<file path="src/rtl/msg_stream_pkg.sv">
`default_nettype none
// ---------------------------------------------------------------
// msg_stream_pkg : shared FSM encoding and message constants (rev 1.0)
// ---------------------------------------------------------------
package msg_stream_pkg;

  typedef enum logic [1:0] {
    S_IDLE  = 2'd0,
    S_SEND  = 2'd1,
    S_GAP   = 2'd2,
    S_PAUSE = 2'd3
  } state_t;

  localparam logic [7:0] ASCII_SPACE = 8'h20;
  localparam int         MAX_LEN     = 9;
  localparam logic [3:0] MSG_LEN [4] = '{4'd9, 4'd7, 4'd6, 4'd3};

endpackage
`default_nettype wire

</file>
<file path="src/rtl/msg_rom.sv">
`default_nettype none
// ---------------------------------------------------------------
// msg_rom : combinational character/length lookup (rev 1.0)
// ---------------------------------------------------------------
module msg_rom
  import msg_stream_pkg::*;
(
  input  logic [1:0] sel,
  input  logic [3:0] idx,
  output logic [7:0] data,
  output logic [3:0] len
);

  // Texts are left-justified in a MAX_LEN field; padding is never emitted
  localparam logic [8*MAX_LEN-1:0] MSG_TXT [4] = '{
    "Guatemala", "Quetzal  ", "Zacapa   ", "Soy      "
  };

  logic [3:0] idx_c;
  int         pos;

  always_comb begin
    idx_c = (int'(idx) < MAX_LEN) ? idx : 4'd0;
    pos   = 8 * (MAX_LEN - 1 - int'(idx_c));
    data  = MSG_TXT[sel][pos +: 8];
    len   = MSG_LEN[sel];
  end

endmodule
`default_nettype wire

</file>
<file path="src/rtl/msg_streamer.sv">
`default_nettype none
// ---------------------------------------------------------------
// msg_streamer : valid/ready ASCII message generator (rev 1.0)
// ---------------------------------------------------------------
module msg_streamer
  import msg_stream_pkg::*;
#(
  parameter int NUM_MSG = 4,
  parameter int GAP_LEN = 0,
  parameter int CNT_W   = 8
) (
  input  logic             clk,
  input  logic             reset,
  input  logic             en,
  input  logic             start,
  input  logic             abort,
  input  logic             mode,
  input  logic [1:0]       sel,
  input  logic             q_ready,
  output logic [7:0]       q_out,
  output logic             q_valid,
  output logic             q_last,
  output logic             busy,
  output logic             done,
  output logic             err,
  output logic [CNT_W-1:0] msg_count
);

  localparam logic [3:0] GAP_LAST  = (GAP_LEN > 0) ? 4'(GAP_LEN - 1) : 4'd0;
  localparam state_t     AFTER_MSG = (GAP_LEN > 0) ? S_GAP : S_SEND;

  state_t           state, ret_state, nstate, nret, nxt;
  logic [1:0]       sel_l, nsel;
  logic             mode_l, nmode;
  logic [3:0]       idx, nidx, gap_cnt, ngap;
  logic [CNT_W-1:0] ncount;
  logic             ndone, nerr, hs, beat_done;
  logic [7:0]       rom_data;
  logic [3:0]       rom_len;

  // Looked up at the next-cycle position so q_out can be registered
  msg_rom u_rom (
    .sel  (nsel),
    .idx  (nidx),
    .data (rom_data),
    .len  (rom_len)
  );

  always_comb begin
    nstate    = state;
    nret      = ret_state;
    nxt       = state;
    nsel      = sel_l;
    nmode     = mode_l;
    nidx      = idx;
    ngap      = gap_cnt;
    ncount    = msg_count;
    ndone     = 1'b0;
    nerr      = 1'b0;
    beat_done = 1'b0;
    hs        = q_valid & q_ready;

    case (state)
      S_IDLE: begin
        if (start && en && !abort) begin
          if (int'(sel) < NUM_MSG) begin
            nstate = S_SEND;
            nsel   = sel;
            nmode  = mode;
            nidx   = 4'd0;
          end else begin
            nerr = 1'b1;
          end
        end
      end
      S_SEND: begin
        if (hs) begin
          beat_done = 1'b1;
          if (q_last) begin
            ncount = msg_count + CNT_W'(1);
            nidx   = 4'd0;
            ngap   = 4'd0;
            if (!mode_l) begin
              nxt   = S_IDLE;
              ndone = 1'b1;
            end else begin
              nxt = AFTER_MSG;
            end
          end else begin
            nidx = idx + 4'd1;
            nxt  = S_SEND;
          end
        end
      end
      S_GAP: begin
        if (hs) begin
          beat_done = 1'b1;
          if (gap_cnt == GAP_LAST) begin
            nxt  = S_SEND;
            nidx = 4'd0;
          end else begin
            ngap = gap_cnt + 4'd1;
            nxt  = S_GAP;
          end
        end
      end
      S_PAUSE: begin
        if (en) nstate = ret_state;
      end
      default: nstate = S_IDLE;
    endcase

    // Enable is only honoured at beat boundaries; remember where to resume
    if (beat_done) begin
      if (nxt != S_IDLE && !en) begin
        nstate = S_PAUSE;
        nret   = nxt;
      end else begin
        nstate = nxt;
      end
    end

    if (abort && state != S_IDLE) begin
      nstate = S_IDLE;
      ndone  = 1'b0;
    end
  end

  always_ff @(posedge clk or negedge reset) begin
    if (!reset) begin
      state     <= S_IDLE;
      ret_state <= S_SEND;
      sel_l     <= 2'd0;
      mode_l    <= 1'b0;
      idx       <= 4'd0;
      gap_cnt   <= 4'd0;
      msg_count <= '0;
      q_out     <= 8'h00;
      q_valid   <= 1'b0;
      q_last    <= 1'b0;
      busy      <= 1'b0;
      done      <= 1'b0;
      err       <= 1'b0;
    end else begin
      state     <= nstate;
      ret_state <= nret;
      sel_l     <= nsel;
      mode_l    <= nmode;
      idx       <= nidx;
      gap_cnt   <= ngap;
      msg_count <= ncount;
      q_valid   <= (nstate == S_SEND) || (nstate == S_GAP);
      q_out     <= (nstate == S_SEND) ? rom_data :
                   (nstate == S_GAP)  ? ASCII_SPACE : 8'h00;
      q_last    <= (nstate == S_SEND) && (nidx == rom_len - 4'd1);
      busy      <= (nstate != S_IDLE);
      done      <= ndone;
      err       <= nerr;
    end
  end

endmodule
`default_nettype wire

</file>
<file path="config.mk">
export PLATFORM = ihp-sg13g2
export DESIGN_NAME = msg_streamer
export DESIGN_NICKNAME = d
export VERILOG_FILES = /design/src/rtl/msg_stream_pkg.sv /design/src/rtl/msg_rom.sv /design/src/rtl/msg_streamer.sv
export SDC_FILE = /design/constraint.sdc
export NUM_CORES = 1
export LEC_CHECK = 0
export ABC_AREA = 1
export BUFFER_PORTS_ARGS = -buffer_cell sg13g2_buf_2
export CAP_MARGIN = 30
export CORE_MARGIN = 20
export CORE_UTILIZATION = 55
export CTS_CLUSTER_DIAMETER = 150
export DETAILED_ROUTE_END_ITERATION = 8
export PLACE_DENSITY = 0.79
export SYNTH_ARGS = -nofsm -noshare
export SYNTH_HDL_FRONTEND = slang
export SYNTH_SLANG_ARGS = --single-unit
</file>
<file path="constraint.sdc">
create_clock -name clk -period 3.7 [get_ports clk]
set_input_delay 0.925 -clock clk [delete_from_list [all_inputs] [get_ports clk]]
set_output_delay 0.925 -clock clk [all_outputs]
set_load 0.02 [all_outputs]
</file>
==> results of run 1 <==
cell families (layout without fill, tap and decap cells):
group,Yosys count,count (layout),share of synthesized area
buf+inv,38,82,0.06338
mux,1,1,0.005195
other cells,1,2,0.002078
xor+xnor,11,11,0.04571
flops,34,34,0.4769
simple gates,134,134,0.3236
compound gates,32,32,0.08312
worst max-delay path, stage by stage:
cell and delay [ns]:
buf_2 0.06, nand2_2 0.07, inv_2 0.07, nand2_2 0.09
nor2_2 0.11, nor2_2 0.06, nor3_2 0.12, o21ai_1 0.19
nor2_2 0.14, xnor2_1 0.22, nand2_1 0.09, o21ai_1 0.06
nor2_1 0.06, nor2_1 0.05
area by class of cell:
class                      count  area [µm²]
fill                         324        2065
sequential                    34        1666
multi-input combinational    178        1598
timing repair buffer          31       274.0
inverter                      36       206.8
clock buffer                   9       130.6
clock inverter                 6       32.66
tie                            2       14.52
state kept, by name (all words and copies together), names as in the netlist:
signal and count:
msg_count 8, ret_state 2, gap_cnt 4, q_last 1
done 1, q_out 7, q_valid 1, sel_l 2
mode_l 1, state 2, busy 1, idx 4
stage by stage:
stage	instances	instance area [µm²]	hold slack, ns
after global routing	296	3923	0.2987
after CTS	296	3923	0.2846
after detailed placement	281	3759	0.2692
final	296	3923	0.2846
after floorplan	252	3500	0.2469
after global placement	281	3759	0.2735
worst max-delay path by stage:
stage,start,cells after the start,to
detailed placement,q_ready,15,q_out[1]$_DFF_PN0_
CTS,q_ready,15,q_out[1]$_DFF_PN0_
global placement,q_ready,15,q_out[1]$_DFF_PN0_
finish,q_ready,14,q_out[2]$_DFF_PN0_
global route,q_ready,15,q_out[1]$_DFF_PN0_
floorplan,q_ready,14,q_out[1]$_DFF_PN0_
where the power goes:
part	switching, µW	internal [µW]
combinational	302	167
sequential	35.6	636
clock	87.5	93.8
cells in the final DEF, fill, tap and decap left out, types with 6 or more instances in the layout:
master / synthesis / layout
buf_4: 0 / 9
nand2_2: 7 / 7
nor3_1: 7 / 7
nor2b_1: 6 / 6
inv_1: 32 / 38
dfrbpq_1: 34 / 34
a21oi_1: 15 / 15
nor2_1: 28 / 28
buf_2: 0 / 27
nand3_1: 13 / 13
o21ai_1: 17 / 17
nand2_1: 48 / 48
nor2_2: 7 / 7
nand2b_1: 11 / 11
xnor2_1: 8 / 8
layer usage:
layer / GRT usage / vias to the layer above / wire length (µm)
Metal5: 0 / - / 0
Metal4: 0 / 0 / 160
Metal3: 0.09059 / 38 / 2336
Metal2: 0.1582 / 670 / 3299
Metal1: - / 895 / -
==> summary.md, run 1 <==
| Metric | Value |
|---|---|
| Tot Pwr | about 1300 µW |
| Reg-to-Reg Start | state[1]$_DFF_PN0_ |
| CP Capture Type | flip-flop |
| Later-pin clock latency in the skew report | between 0.2 and 0.25 ns |
| Proportion of layout cells with a drive suffix above 1 | 0.1892 |
| Main synth FF type | dfrbpq_1 |
| Cells after Synth | between 200 and 300 |
| I/O pin total | 30 |
| Initial drt markers | 74 |
| Post-cts repair resize count | 0 |
| Slew Limit Fails | 0 |
| Worst setup SP type | primary input |
| Post-route DRC | 0 |
| Number of detailed-route iterations in the first pass | 4 |
| Pre-CTS setup slack | 1.296 ns |
| Peak supply drop | just under 0.004 V |
| Library cells used by synthesis | 23 |
| Initial Utilization | 0.5833 |
| Avg Inst Size Synth | around 14 µm² |
| FF-to-FF End | q_last$_DFF_PN0_ |
| Total CTS buffers | 9 |
| Average vias per placed instance | between 5 and 6 |
| Post-layout nets | approximately 300 |
| Worst slew pin tran | between 0.2 and 0.3 ns |
| Hold WC Path Type | reg2reg |
| Syn Std Cell Area | roughly 0.0035 mm² |
| Setup WS post-layout | around 1.5 ns |
| Global-route wire length before repair | 9489 µm |
| Post-synth top area share | 0.4769 |
| Clock transition at path regs | ~0.04 ns |
| Antenna fix cells | 0 |
| CP Data Arrival Time | 2.31 ns |
| Critical Path RT | between 3 and 4 ns |
| Die W | ~120 µm |
| Clk sink count | 34 |
| GRT Total Usage | 0.06003 |
| Post-CTS Setup Bufs | 0 |
| Tmin final | around 2.2 ns |
| Vias in the first global route | roughly 1600 |
| Max-fanout violation count | 0 |
| CTS Root Cell | buf_4 |
| Core region area | approximately 0.0060 mm² |
| Post-CTS Hold Buffers | 0 |
| Post-detail-place hpwl | 4589 µm |
| Fin. Hold Viols | 0 |
| Die extent in y | 119.7 µm |
| Worst Hold End | done$_DFF_PN0_ |
| CTS tree | done |
| Sequential area share after synthesis | 0.4769 |
| Maximum clock rate | roughly 450 MHz |
| RSZ-0062 raised after global routing | false |
| FF+latch count, synth | 34 |
| WL final | about 5800 µm |
| CP max FO | 5 |
| Clk_skew | between 0.002 and 0.003 ns |
| Leak | approximately 0.15 µW |
| Die area | 0.01433 mm² |
| YS warnings | 1 |
| R2R depth | 12 |
| Core Rows | 20 |
| Tap cell count | 0 |
| CTS Buffer Depth | 2 |
| # H-tree levels | 3 |
| RD Place Congestion | roughly 0.50 |
| Final Cycle Share | 0.5976 |
| Final TNS setup | 0 ns |
| PortBufs | 27 |
| Final ANT Viol Nets | 0 |
| Pwr/cell area | ~340 mW/mm² |
| Hold Crit Depth | 1 |
| Cell type with the largest total area after synthesis | dfrbpq_1 |
| Worst setup path category | in2reg |
| Area grow syn2layout | 12.31% |
| Post-layout util | 0.6552 |
| Drt wl/cell | ~20 µm |
| Status | finished clean |
| Total number of vias | roughly 1600 |
| Final setup viols | 0 |
| Synth area leaders | dfrbpq_1 (48%), nand2_1 (10%), nor2_1 (5.8%), inv_1 (5.0%), o21ai_1 (4.4%) |
| Max cap viols | 0 |
| Most instantiated library cell after synthesis | nand2_1 |
| Initial antenna violation count | 0 |
| Post-synth top cells | nand2_1 (48), dfrbpq_1 (34), inv_1 (32), nor2_1 (28), o21ai_1 (17) |
| R2R setup slack | ~2 ns |
| Slew headroom | 0.8844 |
| Global route overflow | 0 |
| Hold path start | mode_l$_DFFE_PN0P_ |
| Largest net degree at the start of global routing | 9 |
No activity file was read; power rests on OpenSTA's default activity.
==> run 2, diff against run 1 <==
==> constraint.sdc (replaced) <==
create_clock -name clk -period 2.2 [get_ports clk]
set_input_delay 0.55 -clock clk [delete_from_list [all_inputs] [get_ports clk]]
set_output_delay 0.55 -clock clk [all_outputs]
set_load 0.02 [all_outputs]
==> run 2 against run 1 <==
Compared with the run above: wire length up 1.5%; via count up 2.5%; highest routed layer unchanged; clock skew down 0.00055 ns; design area up 0.93%; sequential share of layout area down 0.39 points; clock-buffer cell count unchanged; register-to-register slack worse by 1.4 ns; clock power up 66%; critical path type unchanged; first-iteration DRC count down 8.1%; setup slack worse by 1.1 ns; critical path depth up 2; flip-flop and latch count unchanged.
==> summary.md, run 2 (synthesized netlist as in run 1, its figures left out) <==
| Metric | Value |
|---|---|
| Area grow syn2layout | 13.35% |
| Critical Path RT | 2.30 ns (-1.50 ns) |
| Post-CTS Hold Buffers | 0 (unchanged) |
| Worst setup SP type | primary input |
| Switching share of total power | 0.3196 (-0.002016) |
| Sequential share of power | 0.509 (about the same) |
| Clk_skew | 0.002154 ns (-0.0005519 ns) |
| CTS Root Cell | buf_4 |
| Core Rows | 20 (unchanged) |
| Largest register FFs | 8 (unchanged) |
| RD Place Congestion | 0.5107 (+2.0%) |
| Pwr/cell area | 560.7 mW/mm² (+66%) |
| Total CTS buffers | 9 (unchanged) |
| Clock share of power | 0.136 (about the same) |
| CP max FO | 6 (+1) |
| Largest Register | msg_count |
| Later-pin clock latency in the skew report | 0.22 ns (about the same) |
| GRT Total Usage | 0.06054 (+0.0005081) |
| PortBufs | 27 (unchanged) |
| Hold WC Path Type | reg2reg |
| Drt wl/cell | 19.54 µm (-0.17%) |
| Post-layout nets | 306 (+1.7%) |
| Maximum clock rate | 564.7 MHz |
| # H-tree levels | 3 (unchanged) |
| Core region area | 0.005988 mm² (unchanged) |
| Slew Limit Fails | 0 (unchanged) |
| Largest registers | msg_count x8, q_out x7 |
| Max cap viols | 0 (unchanged) |
| Average vias per placed instance | 5.458 (+0.79%) |
| Largest net degree at the start of global routing | 9 (unchanged) |
| Final Cycle Share | 0.8049 |
| Proportion of layout cells with a drive suffix above 1 | 0.1860 (-0.003143) |
| Clock transition at path regs | 0.04 ns (about the same) |
| WL final | 5883 µm (+1.5%) |
| Clk sink count | 34 (unchanged) |
| Worst setup path category | in2reg |
| Die extent in y | 119.7 µm (unchanged) |
| Peak supply drop | 0.01263 V (+220%) |
| RSZ-0062 raised after global routing | false |
| Tap cell count | 0 (unchanged) |
| Post-CTS Setup Bufs | 0 (unchanged) |
| Comb pwr share | 0.356 (about the same) |
| Total number of vias | 1643 (+2.5%) |
| Leak | 0.1416 µW (-2.6%) |
| Final TNS setup | 0 ns (unchanged) |
| Antenna fix cells | 0 (unchanged) |
| CTS Buffer Depth | 2 (unchanged) |
| Post-detail-place hpwl | 4780 µm (+4.2%) |
| Post-cts repair resize count | 0 (unchanged) |
| Initial drt markers | 68 (-8.1%) |
| Initial Utilization | 0.5833 (unchanged) |
| Leading cell type in the layout, fill and taps excluded | nand2_1 |
| Dpl cells | 286 (+1.8%) |
| Vias in the first global route | 1665 (+3.2%) |
| Worst slew pin tran | 0.2494 ns (-0.04056 ns) |
| Footprint of the multi-input gates | 0.001598 mm² (unchanged) |
| Global route overflow | 0 (unchanged) |
| Die area | 0.01433 mm² (unchanged) |
| CP Capture Type | flip-flop |
| Tot Pwr | 2220 µW (+68%) |
| Non-filler instance count after layout | 301 (+1.7%) |
| Die W | 119.7 µm (unchanged) |
| Number of detailed-route iterations in the first pass | 4 (unchanged) |
| Slew headroom | 0.9006 (+0.01618) |
| Status | finished clean |
| CTS tree | done |
| Max-fanout violation count | 0 (unchanged) |
| Initial antenna violation count | 0 (unchanged) |
| Commonest cells after routing, fill and taps aside | nand2_1 (48), inv_1 (38), dfrbpq_1 (34), nor2_1 (28), buf_2 (27) |
| I/O pin total | 30 (unchanged) |
| CP Data Arrival Time | 1.87 ns (-0.44 ns) |
| Post-route DRC | 0 (unchanged) |
| Global-route wire length before repair | 9568 µm (+0.83%) |
| Fin. Hold Viols | 0 (unchanged) |
| Fillers | 328 (+1.2%) |
| Internal power | 1510 µW (+68%) |
| Tmin final | between 1.5 and 2 ns |
| Final ANT Viol Nets | 0 (unchanged) |
| Final setup viols | 0 (unchanged) |
| Switching pwr | 709.5 µW (+67%) |
| Register area | 0.001666 mm² (unchanged) |
-- run 2: layer usage --
| layer | wire (µm) | part of all wire | track usage | up-vias |
|---|---|---|---|---|
| Metal1 | - | - | - | 907 |
| Metal2 | 3246 | 0.55 | 0.1623 | 707 |
| Metal3 | 2461 | 0.42 | 0.08831 | 29 |
| Metal4 | 175 | 0.030 | 0.001350 | 0 |
| Metal5 | 0 | 0 | 0 | - |
-- run 2: final cells by class --
| class | count | area share |
|---|---|---|
| Sequential cell | 34 | 0.4207 |
| Clock inverter | 6 | 0.008249 |
| Inverter | 36 | 0.05225 |
| Multi-Input combinational cell | 178 | 0.4038 |
| Clock buffer | 9 | 0.03300 |
| Timing Repair Buffer | 36 | 0.07837 |
| Tie cell | 2 | 0.003666 |
-- run 2: worst max-delay path: stages --
cell	delay [ns]
buf_2	0.06
nand2_2	0.07
inv_2	0.07
nor2b_1	0.13
nand2_1	0.06
nand2_1	0.07
nand3_1	0.08
nand2b_1	0.09
nand2_1	0.09
nand2_1	0.06
nand3_1	0.23
nor2_2	0.10
nand2_1	0.07
nand2_1	0.05
nor2_1	0.04
nor2_1	0.05
-- run 2: through the flow --
step                      utilization  instance area [µm²]  worst slack, ns  hold slack (ns)
after detailed placement       0.6339                 3796           0.1999           0.2733
after floorplan                     -                 3500           0.4734           0.2469
after global routing           0.6612                 3959           0.2610           0.3018
final                          0.6612                 3959           0.4292           0.2804
after global placement         0.6339                 3796           0.2332           0.2698
after CTS                      0.6612                 3959           0.4242           0.2889
-- run 2: power by group through the flow --
| stage | Sequential [µW] | Clock (µW) | Combinational, µW |
|---|---|---|---|
| final | 1130 | 301 | 789 |
| after global routing | 1140 | 335 | 882 |
| after CTS | 1130 | 310 | 786 |
| after detailed placement | 1140 | 0 | 782 |
| after global placement | 1140 | 0 | 776 |
| after floorplan | 1160 | 0 | 556 |
-- run 2: worst paths after layout --
kind	end	cells past startpoint	slack [ns]	startpoint
max in group asynchronous	mode_l$_DFFE_PN0P_	3	1.17	reset
setup reg to reg	q_out[2]$_DFF_PN0_	16	0.55	state[0]$_DFF_PN0_
hold / removal	done$_DFF_PN0_	1	0.28	mode_l$_DFFE_PN0P_
min in group asynchronous	q_out[4]$_DFF_PN0_	1	0.51	reset
hold reg to reg	done$_DFF_PN0_	1	0.28	mode_l$_DFFE_PN0P_
setup / recovery	q_out[2]$_DFF_PN0_	16	0.43	q_ready
==> run 3, diff against run 2 <==
--- a/config.mk
+++ b/config.mk
@@ -9,10 +9,10 @@
 export BUFFER_PORTS_ARGS = -buffer_cell sg13g2_buf_2
 export CAP_MARGIN = 30
 export CORE_MARGIN = 20
-export CORE_UTILIZATION = 55
+export CORE_UTILIZATION = 52
 export CTS_CLUSTER_DIAMETER = 150
 export DETAILED_ROUTE_END_ITERATION = 8
-export PLACE_DENSITY = 0.79
+export PLACE_DENSITY = 0.78
 export SYNTH_ARGS = -nofsm -noshare
 export SYNTH_HDL_FRONTEND = slang
 export SYNTH_SLANG_ARGS = --single-unit
==> constraint.sdc (replaced) <==
create_clock -name clk -period 1.6 [get_ports clk]
set_input_delay 0.4 -clock clk [delete_from_list [all_inputs] [get_ports clk]]
set_output_delay 0.4 -clock clk [all_outputs]
set_load 0.02 [all_outputs]
==> run 3 against run 2 <==
Compared with the run above: via count grew 24%; final cell count grew 26%; clock power grew 43%; critical path type unchanged.
==> summary.md, run 3 (synthesized netlist as in run 1, its figures left out) <==
| Metric | Value |
|---|---|
| Status | finished clean |
| CTS Root Cell | buf_4 |
| Later-pin clock latency in the skew report | 0.23 ns (about the same) |
| Largest registers | msg_count x8, q_out x7 |
| PortBufs | 27 (unchanged) |
| Worst setup path category | in2reg |
| Initial Utilization | 0.5662 (-0.01716) |
| Total CTS buffers | 9 (unchanged) |
| Die area | 0.01487 mm² (+3.8%) |
| RSZ-0062 raised after global routing | true |
| Proportion of layout cells with a drive suffix above 1 | 0.2500 (+0.06395) |
| Core Rows | 20 (unchanged) |
| Tap cell count | 0 (unchanged) |
| Critical Path RT | 1.71 ns (-0.59 ns) |
| Post-layout nets | 385 (+26%) |
| CTS Buffer Depth | 2 (unchanged) |
| Leak | 0.1201 µW (-15%) |
| Largest net degree at the start of global routing | 9 (unchanged) |
| Leading cell type in the layout, fill and taps excluded | buf_1 |
| Fillers | 285 (-13%) |
| Worst slew pin tran | 0.2273 ns (-0.02210 ns) |
| Metal2 wire length | 4164 µm (+28%) |
| Average vias per placed instance | 5.345 (-2.1%) |
| Routed length on Metal3 | 2737 µm (+11%) |
| Footprint of the multi-input gates | 0.001707 mm² (+6.8%) |
| Worst path bufs/invs | 3 (+1) |
| Final setup viols | 0 (unchanged) |
| Clk_skew | 0.005519 ns (+0.003365 ns) |
| Post-detail-place hpwl | 5553 µm (+16%) |
| Antenna fix cells | 0 (unchanged) |
| WL final | 7302 µm (+24%) |
| Max-fanout violation count | 0 (unchanged) |
| Drt wl/cell | 19.22 µm (-1.7%) |
| Pre-CTS setup slack | -0.1952 ns (-0.3951 ns) |
| Global-route wire length before repair | 11100 µm (+16%) |
| Clk sink count | 34 (unchanged) |
| Die extent in y | 122.0 µm (+1.9%) |
| # H-tree levels | 3 (unchanged) |
| Peak supply drop | 0.01876 V (+48%) |
| Maximum clock rate | 637.8 MHz |
| Final ANT Viol Nets | 0 (unchanged) |
| Worst setup SP type | primary input |
| Hold WC Path Type | reg2reg |
| Vias in the first global route | 1930 (+16%) |
| Total number of vias | 2031 (+24%) |
| Slew Limit Fails | 0 (unchanged) |
| Final hold slack | 0.2812 ns (+0.0008480 ns) |
| Register area | 0.001673 mm² (+0.44%) |
| Post-route DRC | 0 (unchanged) |
| Fin. Hold Viols | 0 (unchanged) |
| CP Data Arrival Time | 1.67 ns (-0.20 ns) |
| Max cap viols | 0 (unchanged) |
| Number of detailed-route iterations in the first pass | 4 (unchanged) |
| I/O pin total | 30 (unchanged) |
| CP max FO | 5 (-1) |
| Initial drt markers | 105 (+54%) |
| Final Cycle Share | 0.9800 |
| GRT Total Usage | 0.06906 (+0.008520) |
| Area grow syn2layout | 34.29% |
| Global route overflow | 0 (unchanged) |
| Crit-path cells | buf_2 -> inv_1 -> nor3_2 -> nand2_2 -> o21ai_1 -> inv_1 -> nor2_1 -> nand2b_1 -> nand3b_1 -> o21ai_1 -> nor2_2 -> nor2_2 |
| Pwr/cell area | 761.2 mW/mm² (+36%) |
| Final TNS setup | 0 ns (unchanged) |
| Crit path largest cell delay | 0.17 ns (-0.06 ns) |
| Die W | 122.0 µm (+1.9%) |
| Core region area | 0.006169 mm² (+3.0%) |
| Crit path max-delay cell type | o21ai_1 |
| Commonest cells after routing, fill and taps aside | buf_1 (81), nand2_1 (39), inv_1 (35), buf_2 (32), dfrbpq_1 (30) |
| Tot Pwr | 3570 µW (+61%) |
| Initial antenna violation count | 0 (unchanged) |
| Slew headroom | 0.9094 (+0.008813) |
| Largest Register | msg_count |
| Delay-heaviest family, CP | simple AND/OR/NAND/NOR gates |
| Setup WS post-layout | 0.03199 ns (-0.3972 ns) |
| RD Place Congestion | 0.4766 (-6.7%) |
| Largest register FFs | 8 (unchanged) |
| CTS tree | done |
| Tmin final | 1.568 ns |
| Clock transition at path regs | 0.04 ns (about the same) |
| Metal4 wire length | 400 µm (+130%) |
| CP Capture Type | flip-flop |
run 3: metal layers:
metal   part of all wire  vias up  global-route usage
Metal3              0.37       75             0.09624
Metal4             0.055        0            0.005205
Metal5                 0        -                   0
Metal2              0.57      888              0.1867
Metal1                 -     1068                   -
run 3: report_power, final:
part	switching [µW]	total (µW)	internal, µW
sequential	94.6	1570	1480
combinational	894	1570	673
clock	213	430	217
run 3: what timing repair did:
item / in CTS / in global routing
setup endpoints to repair: 2 / 12
gates resized for setup: 2 / 35
hold endpoints to repair: 0 / 0
hold buffers: 0 / 0
setup buffers: 2 / 19
pin swaps: 1 / 25
run 3: final timing paths:
| check | to | startpoint | slack (ns) | cells after the start |
|---|---|---|---|---|
| max | q_out[2]$_DFF_PN0_ | en | 0.03 | 12 |
| min | msg_count[7]$_DFFE_PN0P_ | msg_count[7]$_DFFE_PN0P_ | 0.28 | 1 |
| max reg2reg | q_out[2]$_DFF_PN0_ | gap_cnt[0]$_DFFE_PN0P_ | 0.03 | 14 |
| min reg2reg | msg_count[7]$_DFFE_PN0P_ | msg_count[7]$_DFFE_PN0P_ | 0.28 | 1 |
| max in group asynchronous | msg_count[0]$_DFFE_PN0P_ | reset | 0.80 | 3 |
| min in group asynchronous | sel_l[1]$_DFF_PN0_ | reset | 0.40 | 1 |
run 3: metrics by stage:
stage | util | instances | instance area (µm²)
3_5_place_dp | 0.6876 | 344 | 4242
4_1_cts | 0.7174 | 361 | 4425
3_3_place_gp | 0.6876 | 344 | 4242
2_1_floorplan | - | 252 | 3500
5_1_grt | 0.7603 | 380 | 4690
6_report | 0.7603 | 380 | 4690
run 3: area by class of cell:
class,instances,share of cell area
clock buffer,9,0.02785
timing repair buffer,115,0.1954
multi-input combinational,178,0.3640
tie,2,0.003095
inverter,36,0.04603
sequential,34,0.3567
clock inverter,6,0.006963
